===== config.mk =====
export PLATFORM = ihp-sg13g2
export DESIGN_NAME = univ_shift_reg
export DESIGN_NICKNAME = d
export VERILOG_FILES = /design/src/rtl/univ_shift_reg.sv
export SDC_FILE = /design/constraint.sdc
export NUM_CORES = 1
export LEC_CHECK = 0
export BUFFER_PORTS_ARGS = -buffer_cell sg13g2_buf_4
export CORE_AREA = 18 18 81 84
export CTS_CLUSTER_SIZE = 5
export DETAILED_ROUTE_END_ITERATION = 10
export DIE_AREA = 0 0 99 102
export GPL_TIMING_DRIVEN = 0
export PLACE_DENSITY = 0.66
export SETUP_SLACK_MARGIN = 0.5
export SLEW_MARGIN = 25
export SYNTH_ARGS = -nofsm -noshare
export SYNTH_HDL_FRONTEND = slang
export SYNTH_SLANG_ARGS = --single-unit

===== constraint.sdc =====
create_clock -name clk -period 1 [get_ports clk]
set_input_delay 0.15 -clock clk [delete_from_list [all_inputs] [get_ports clk]]
set_output_delay 0.15 -clock clk [all_outputs]
set_load 0.005 [all_outputs]

===== src/rtl/univ_shift_reg.sv =====
// Universal shift register: hold, logical/arithmetic shifts, rotates,
// parallel load and clear. It also counts shifts and pulses word_done
// once for every WIDTH shifts.
module univ_shift_reg #(
    parameter int WIDTH = 8
) (
    input  logic                         clk,
    input  logic                         reset,
    input  logic                         en,
    input  logic [2:0]                   mode,
    input  logic                         din,
    input  logic [WIDTH-1:0]             pdata,
    output logic [WIDTH-1:0]             a,
    output logic                         sout_msb,
    output logic                         sout_lsb,
    output logic [$clog2(WIDTH+1)-1:0]   shift_cnt,
    output logic                         word_done
);

    localparam int CW = $clog2(WIDTH + 1);
    localparam logic [CW-1:0] LAST_CNT = CW'(WIDTH - 1);

    localparam logic [2:0] M_HOLD  = 3'b000;
    localparam logic [2:0] M_SHR   = 3'b001;
    localparam logic [2:0] M_SHL   = 3'b010;
    localparam logic [2:0] M_ROR   = 3'b011;
    localparam logic [2:0] M_ROL   = 3'b100;
    localparam logic [2:0] M_LOAD  = 3'b101;
    localparam logic [2:0] M_ASR   = 3'b110;
    localparam logic [2:0] M_CLEAR = 3'b111;

    logic [WIDTH-1:0] a_reg, a_next;
    logic [CW-1:0]    cnt_reg, cnt_next;
    logic             done_reg, done_next;
    logic             is_shift;

    // Next-state decode. word_done defaults low, so it can only be a single-cycle pulse.
    always_comb begin
        a_next    = a_reg;
        cnt_next  = cnt_reg;
        done_next = 1'b0;
        is_shift  = 1'b0;
        if (en) begin
            case (mode)
                M_HOLD:  a_next = a_reg;
                M_SHR:   begin a_next = {din, a_reg[WIDTH-1:1]};            is_shift = 1'b1; end
                M_SHL:   begin a_next = {a_reg[WIDTH-2:0], din};            is_shift = 1'b1; end
                M_ROR:   begin a_next = {a_reg[0], a_reg[WIDTH-1:1]};       is_shift = 1'b1; end
                M_ROL:   begin a_next = {a_reg[WIDTH-2:0], a_reg[WIDTH-1]}; is_shift = 1'b1; end
                M_LOAD:  begin a_next = pdata;                              cnt_next = '0; end
                M_ASR:   begin a_next = {a_reg[WIDTH-1], a_reg[WIDTH-1:1]}; is_shift = 1'b1; end
                M_CLEAR: begin a_next = '0;                                 cnt_next = '0; end
                default: a_next = a_reg;
            endcase
            // The shift that would complete a word wraps the count and fires the pulse.
            if (is_shift) begin
                if (cnt_reg == LAST_CNT) begin
                    cnt_next  = '0;
                    done_next = 1'b1;
                end else begin
                    cnt_next  = cnt_reg + 1'b1;
                end
            end
        end
    end

    // State flops. Reset clears everything at once and also drops any partial word.
    always_ff @(posedge clk or posedge reset) begin
        if (reset) begin
            a_reg    <= '0;
            cnt_reg  <= '0;
            done_reg <= 1'b0;
        end else begin
            a_reg    <= a_next;
            cnt_reg  <= cnt_next;
            done_reg <= done_next;
        end
    end

    assign a         = a_reg;
    assign sout_msb  = a_reg[WIDTH-1];
    assign sout_lsb  = a_reg[0];
    assign shift_cnt = cnt_reg;
    assign word_done = done_reg;

endmodule


==> impl_metrics.ini, run 1 <==
[worst_setup_path]
cp-start-kind = input pin
arrival_ns = 0.86
cp-end-kind = flip-flop
required_ns = 1.08
worst-path-max-fanout = 4
worstSetupPathType = in2reg

[placed_design]
place.port_buffers = 29
post-place-ws_ns = -0.1001
detailed_place_hpwl_um = 2898
place.gp.congestion = 0.4834
placed_cell_area_um2 = 2074

[clocking]
root_buffer = buf_2
path_clk_slew_ns = 0.08
tritoncts.num_buffers = 3
h-tree-depth = 1
hold_buffers = 0
cts_tree = done
clkLatencyLatePin_ns = 0.18
clockBufferDepth = 2
cts_sinks = 13

[route]
wl_metal4_um = 328
wl_per_cell_um = 25.30
wl_metal3_um = 1744
routed_wl_um = 4326
wirelength_metal2_um = 2253
routed-via-count = 1069
firstDrtPassIters = 4
via_per_inst = 6.251
ant_nets = 0
drc = 0
first_iter_violations = 106

[finish]
layout-drive-gt1-share_pct = 42.11
diodes = 0
postLayoutCellArea_um2 = 2727
postLayoutCoreUtil_pct = 68.01
area_growth_pct = 77.45
fillers = 189
largest_reg_flops = 8
nets = 187

[die]
dieWidth_um = 99
initial_core_util_pct = 38.33
ios = 30
core_area_um2 = 4010
die_h_um = 102
die-area_um2 = 10100
num_rows = 17
nWellTaps = 0

[pwr]
power.leakage_nw = 112.7
power_per_cell_area_nw_per_um2 = 680.5
vdd_drop_max_mv = 6.179

[timing]
fmax_ghz = 1.278
whs_ns = 0.1535
slew_viol_final = 0
setup_ws_ns = 0.2177
fin_crit_sh_pct = 78.23
fin_crit_ns = 0.7823
hold_violations = 0
slew_headroom_pct = 90.72
fin_skew_ns = 0.001914
setup_violations = 0
tightestPinTransition_ns = 0.2327
drv_fanout = 0
rsz0062_at_grt = true

[grt]
grt_use_total_pct = 5.820
grt_pass1_vias = 1034
grt_first_pass_wirelength_um = 6537
grt_max_degree = 9
gr-total-overflow = 0
antenna_found_initial = 0

[logic_synthesis]
synthesis.area_um2 = 1537
yosys_warnings = 1
synth.distinct_cells = 22
synthCells = 103
syn_avg_cell_area_um2 = 14.92
synth_fp_nets = 118
synth-seq-cells = 13
ys_seq_area_share_pct = 41.45

[job]
drv_cap = 0

[hold_path]
min_path_type = in2reg

[run_status]
status = complete, no violations
-- placed cells by master, fill, tap and decap left out, drive strengths merged --
cell	instances
a21oi	9
dfrbpq	13
inv	14
nand2	6
o21ai	9
a221oi	8
nor2b	7
nand3	4
or2	2
nor3	1
and2	2
or3	1
nor2	3
xor2	3
nand2b	2
buf	74
a21o	2
a22oi	8
mux2	3
-- worst max-delay path, stage by stage --
cell      delay [ns]
buf_16          0.06
buf_16          0.07
buf_16          0.07
xor2_1          0.13
a221oi_1        0.19
a21oi_1         0.07
mux2_1          0.12
-- metrics by stage --
stage	total power [W]	std cells	setup TNS, ns
4_1_cts	0.001798	168	0
2_1_floorplan	0.001122	103	0
3_3_place_gp	0.001358	132	0
5_1_grt	0.001933	171	0
6_report	0.001856	171	0
3_5_place_dp	0.001372	138	-0.3907
-- path summary, 6_finish.rpt --
kind | start | depth (start not counted) | slack [ns] | end
setup reg to reg | a[7]$_DFFE_PP0P_ | 5 | 0.28 | a[0]$_DFFE_PP0P_
min in group asynchronous | reset | 3 | 0.34 | a[2]$_DFFE_PP0P_
setup / recovery | mode[1] | 7 | 0.22 | a[3]$_DFFE_PP0P_
max in group asynchronous | reset | 3 | 0.56 | shift_cnt[1]$_DFFE_PP0P_
hold reg to reg | shift_cnt[3]$_DFFE_PP0P_ | 2 | 0.36 | word_done$_DFF_PP0_
hold / removal | en | 2 | 0.15 | shift_cnt[1]$_DFFE_PP0P_
-- cell families after synthesis --
logic type | synth area share [%]
xor+xnor | 2.834
flops | 41.45
buf+inv | 10.98
compound gates | 25.49
simple gates | 15.71
mux | 3.543
-- synth_stat cells --
master	number	area, um2
buf_4	1	14.52
nand2b_1	2	18.14
mux2_1	3	54.43
xor2_1	3	43.55
nor3_1	1	9.072
nor2_1	3	21.77
buf_16	1	45.36
o21ai_1	9	81.65
nand2_1	6	43.55
buf_1	4	29.03
dfrbpq_1	13	636.9
or2_1	2	18.14
inv_1	13	70.76
and2_1	2	18.14
a21oi_1	9	81.65
a221oi_1	8	116.1
buf_2	1	9.072
or3_1	1	12.70
a22oi_1	8	86.79
nor2b_1	7	63.50
nand3_1	4	36.29
a21o_1	2	25.40
-- power breakdown --
part,internal (W),switching [W]
Clock,0.0000638,0.000120
Combinational,0.000489,0.000241
Sequential,0.000859,0.0000834
-- area by class of cell --
class	count	area, um2	area share [%]
plain buffers	7	156.0	5.722
clock buffers	3	27.22	0.9980
clock inverters	1	5.443	0.1996
inverters	13	74.39	2.728
multi-input cells	70	767.5	28.14
flip-flops and latches	13	658.6	24.15
repair buffers	64	1038	38.06
-- layer usage --
metal	vias up	part of all wire (%)	global-route usage (%)
Metal1	510	-	-
Metal2	497	52	15.28
Metal3	62	40	8.361
Metal4	0	7.6	0.3761
Metal5	-	0	0
-- timing repair --
action,CTS,global route
gates resized for setup,46,10
gates cloned,0,0
endpoints found under the setup margin,28,28
setup buffers,26,3
hold endpoints to repair,0,0
pin swaps,19,9
No activity file was read; power rests on OpenSTA's default activity.
==> run 2, diff against run 1 <==
clock period = 0.8 ns   (was 1 ns; I/O delays follow)
==> run 2 against run 1 <==
- largest cell class unchanged
- wire length increased by 4.9%
- worst setup slack got worse by 0.15 ns
- sequential share of layout area decreased by 0.56 points
- count of clock-buffer cells in the layout unchanged
- register-to-register slack got worse by 0.20 ns
- core utilization increased by 1.6 points
- non-clock buffer count decreased by 1
- sequential power increased by 28%
- global-route usage increased by 0.24 points
- critical path depth increased by 1
- worst hold slack got worse by 0.026 ns
==> impl_metrics.ini, run 2 (same netlist as run 1, synthesis figures left out) <==
[worst_setup_path]
required_ns = 0.87
arrival_ns = 0.80
critical-path-max-stage-delay_ns = 0.11
critPathMostFrequentCell = buf_16
worstSetupPathType = in2reg
crit_chain = buf_16 > buf_16 > buf_16 > buf_1 > inv_1 > a22oi_1 > a21oi_1 > mux2_1
cp-start-kind = input pin
cp_slowest_cell = a22oi_1
worst-path-max-fanout = 4
cp-end-kind = flip-flop

[timing]
setup_ws_ns = 0.07067
fin_crit_ns = 0.7293
fmax_ghz = 1.371
setup_violations = 0
drv_fanout = 0
whs_ns = 0.1272
rsz0062_at_grt = true
fin_crit_sh_pct = 91.17
slew_viol_final = 0
slew_headroom_pct = 91.90
hold_violations = 0
fin_skew_ns = 0.002221
tightestPinTransition_ns = 0.2031

[grt]
antenna_found_initial = 0
gr-total-overflow = 0
grt_pass1_vias = 996
grt_max_degree = 9
grt_use_total_pct = 6.060
grt_first_pass_wirelength_um = 6667

[clocking]
clockBufferDepth = 2
path_clk_slew_ns = 0.08
clkLatencyLatePin_ns = 0.18
h-tree-depth = 1
cts_sinks = 13
hold_buffers = 0
tritoncts.num_buffers = 3
cts_tree = done
root_buffer = buf_2

[placed_design]
place.gp.congestion = 0.4580
placed_cell_area_um2 = 2101
post-place-ws_ns = -0.2749
detailed_place_hpwl_um = 2857
place.port_buffers = 29

[die]
initial_core_util_pct = 38.33
core_area_um2 = 4010
dieWidth_um = 99
num_rows = 17
die_h_um = 102
nWellTaps = 0
die-area_um2 = 10100
ios = 30

[finish]
final_common_cell = buf_1
area_growth_pct = 81.70
layout_common_cells = buf_1 (21), buf_8 (18), buf_4 (15)
layout-drive-gt1-share_pct = 47.65
fillers = 179
postLayoutCellArea_um2 = 2792
largest_reg_flops = 8
nets = 186
diodes = 0

[pwr]
vdd_drop_max_mv = 6.262
finalPower_w = 0.002354
power.leakage_nw = 111.1
power_per_cell_area_nw_per_um2 = 842.9

[route]
routed_wl_um = 4540
wl_per_cell_um = 26.71
via_per_inst = 6.288
ant_nets = 0
routed-via-count = 1069
drc = 0
firstDrtPassIters = 4
first_iter_violations = 96

[job]
drv_cap = 0

[hold_path]
min_path_type = in2reg

[run_status]
status = complete, no violations
[run 2: worst max-delay path: cells and delay by family]
kind / cells / cell delay, ns
AO/OA/AOI/OAI: 2 / 0.21
multiplexers: 1 / 0.10
buffers and inverters: 5 / 0.37
[run 2: layout make-up]
type	count	area, um2	area share [%]
repair buffers	63	1074	38.47
multi-input cells	70	778.4	27.88
flip-flops and latches	13	658.6	23.59
plain buffers	7	156.0	5.588
inverters	13	92.53	3.314
clock buffers	3	27.22	0.9747
clock inverters	1	5.443	0.1949
[run 2: worst paths after layout]
path | from | end | slack (ns) | cells past startpoint
worst max register to register | shift_cnt[0]$_DFFE_PP0P_ | shift_cnt[2]$_DFFE_PP0P_ | 0.08 | 3
min in group asynchronous | reset | shift_cnt[2]$_DFFE_PP0P_ | 0.24 | 3
worst min-delay path | en | shift_cnt[0]$_DFFE_PP0P_ | 0.13 | 2
worst min register to register | shift_cnt[2]$_DFFE_PP0P_ | word_done$_DFF_PP0_ | 0.33 | 2
worst max-delay path | mode[2] | a[3]$_DFFE_PP0P_ | 0.07 | 8
max in group asynchronous | reset | a[0]$_DFFE_PP0P_ | 0.52 | 3
[run 2: power by group]
| part | total [W] | switching (W) | internal, W |
|---|---|---|---|
| Clock | 0.000225 | 0.000145 | 0.0000796 |
| Combinational | 0.000918 | 0.000307 | 0.000611 |
| Sequential | 0.00121 | 0.000135 | 0.00108 |
| Total | 0.00235 | 0.000588 | 0.00177 |
[run 2: metrics by stage]
stage | util [%] | std cells | TNS (ns)
floorplan | - | 103 | 0
global placement | 51.31 | 132 | -0.2436
detailed placement | 52.40 | 138 | -2.080
CTS | 65.84 | 160 | 0
global route | 69.64 | 170 | 0
finish | 69.64 | 170 | 0
[run 2: metal layers]
metal	up-vias	track usage (%)	wire (um)	share of wire [%]
Metal1	507	-	-	-
Metal2	497	16.88	2400	53
Metal3	65	8.250	1771	39
Metal4	0	0	368	8.1
Metal5	-	0	0	0
[run 2: what timing repair did]
item / CTS / global route
endpoints found under the setup margin: 41 / 28
setup buffers: 18 / 10
resized for setup: 48 / 11
pin swaps: 16 / 17
==> run 3, diff against run 2 <==
CTS_BUF_LIST = sg13g2_buf_4 sg13g2_buf_8   (was unset)
==> run 3 against run 2 <==
- count of clock-buffer cells in the layout stayed put
- fmax is 0.53% lower
- non-clock buffer count is 1 lower
- final cell count decreased by 0.59%
- largest cell class unchanged
- sequential share of layout area fell by 0.11 points
- core utilization grew 0.32 points
- combinational power rose by 2.3%
- final area up 0.45%
- first-iteration DRC count is 68% higher
- clock power grew 32%
- critical path type unchanged
==> impl_metrics.ini, run 3 (same netlist as run 1, synthesis figures left out) <==
[worst_setup_path]
worst-path-max-fanout = 4
critical-path-max-stage-delay_ns = 0.18
cp_top_family = compound AO/OA/AOI/OAI gates
r2r-start = a[0]$_DFFE_PP0P_
cp_num_buf_inv = 3
cp-end-kind = flip-flop
worstSetupPathType = in2reg
reg2reg_to = a[7]$_DFFE_PP0P_
required_ns = 0.87
critPathMostFrequentCell = buf_16
cp_slowest_cell = a221oi_1
arrival_ns = 0.81
reg2reg_slack_ns = 0.13
r2r_cells = 3
crit_chain = buf_16 > buf_16 > buf_16 > xor2_1 > a221oi_1 > a21oi_1 > mux2_1
cp-start-kind = input pin

[grt]
grt_first_pass_wirelength_um = 6703
gr-total-overflow = 0
grt_max_degree = 9
grt_use_total_pct = 6.133
antenna_found_initial = 0
grt_pass1_vias = 959

[finish]
layout_common_cells = buf_1 (21), buf_8 (19), buf_4 (18)
largest_reg_flops = 8
layout-drive-gt1-share_pct = 45.56
fillers = 169
final_common_cell = buf_1
nets = 185
fin_cells = 169
diodes = 0
postLayoutCoreUtil_pct = 69.95
area_growth_pct = 82.53

[route]
first_iter_violations = 161
via_per_inst = 6.278
drc = 0
routed-via-count = 1061
routed_wl_um = 4394
ant_nets = 0
firstDrtPassIters = 4
wl_per_cell_um = 26.00

[clocking]
tritoncts.num_buffers = 3
cts_sinks = 13
clkLatencyLatePin_ns = 0.18
cts_tree = done
hold_buffers = 0
path_clk_slew_ns = 0.05
clockBufferDepth = 2
root_buffer = buf_4
h-tree-depth = 1

[pwr]
switchingPower_w = 0.0005950
power.leakage_nw = 112.8
p_seq_share_pct = 49.3
power_per_cell_area_nw_per_um2 = 870.0
power_frac_clock_pct = 12.2
p_comb_share_pct = 38.5
swShare_pct = 24.38
p_int_w = 0.001845
finalPower_w = 0.002440
vdd_drop_max_mv = 6.770

[die]
core_area_um2 = 4010
initial_core_util_pct = 38.33
num_rows = 17
nWellTaps = 0
ios = 30
die-area_um2 = 10100
dieWidth_um = 99
die_h_um = 102

[timing]
setup_violations = 0
hold_violations = 0
fin_skew_ns = 0.004787
setup_ws_ns = 0.06679
fmax_ghz = 1.364
tightestPinTransition_ns = 0.1998
slew_headroom_pct = 92.03
slew_viol_final = 0
finalSetupTns_ns = 0
fin_crit_sh_pct = 91.65
drv_fanout = 0
fin_crit_ns = 0.7332
rsz0062_at_grt = true

[job]
drv_cap = 0

[hold_path]
min_path_type = in2reg
hp-start = en
hold-path-endpoint = shift_cnt[1]$_DFFE_PP0P_
hold_depth = 2

[placed_design]
post-place-ws_ns = -0.2749
place.port_buffers = 29
place.gp.congestion = 0.4580
detailed_place_hpwl_um = 2857
dp_cells = 138

[run_status]
status = complete, no violations
run 3: changes by cell type in the layout (fill, tap and decap cells not counted), sizes merged:
cell  delta
buf      -1
run 3: worst max-delay path by stage:
stage | startpoint | to | depth (start not counted)
6_report | mode[1] | a[3]$_DFFE_PP0P_ | 7
5_1_grt | mode[1] | a[3]$_DFFE_PP0P_ | 7
4_1_cts | mode[1] | a[3]$_DFFE_PP0P_ | 7
3_5_place_dp | mode[1] | a[3]$_DFFE_PP0P_ | 7
3_3_place_gp | mode[1] | a[3]$_DFFE_PP0P_ | 6
2_1_floorplan | mode[1] | a[3]$_DFFE_PP0P_ | 5
run 3: layer usage:
metal | vias up | wire length (um) | share of wire (%) | global-route usage [%]
Metal1 | 508 | - | - | -
Metal2 | 494 | 2380 | 54 | 17.35
Metal3 | 59 | 1695 | 39 | 8.138
Metal4 | 0 | 318 | 7.2 | 0
Metal5 | - | 0 | 0 | 0
run 3: per-stage QoR:
stage / area (um2) / hold WS [ns]
floorplan: 1637 / 0.1923
global placement: 2058 / 0.2660
detailed placement: 2101 / 0.2746
CTS: 2662 / 0.1260
global route: 2805 / 0.1381
finish: 2805 / 0.1371
run 3: layout make-up:
type,instances,area (um2),area share [%]
Buffer,7,156.0,5.563
Clock buffer,3,43.55,1.552
Clock inverter,1,5.443,0.1940
Inverter,13,88.91,3.169
Multi-Input combinational cell,70,772.9,27.55
Sequential cell,13,658.6,23.48
Timing Repair Buffer,62,1080,38.49
run 3: power by group through the flow:
stage	sequential [W]	clock, W	combinational (W)
final	0.00120	0.000297	0.000939
after global routing	0.00122	0.000318	0.00100
after CTS	0.00120	0.000296	0.000822
after detailed placement	0.00120	0	0.000546
after global placement	0.00119	0	0.000537
after floorplan	0.00117	0	0.000258
run 3: timing repair:
| action | in CTS | in global routing |
|---|---|---|
| pin swaps | 18 | 19 |
| setup buffers | 17 | 10 |
| setup endpoints to repair | 41 | 28 |
| gates resized for setup | 48 | 8 |
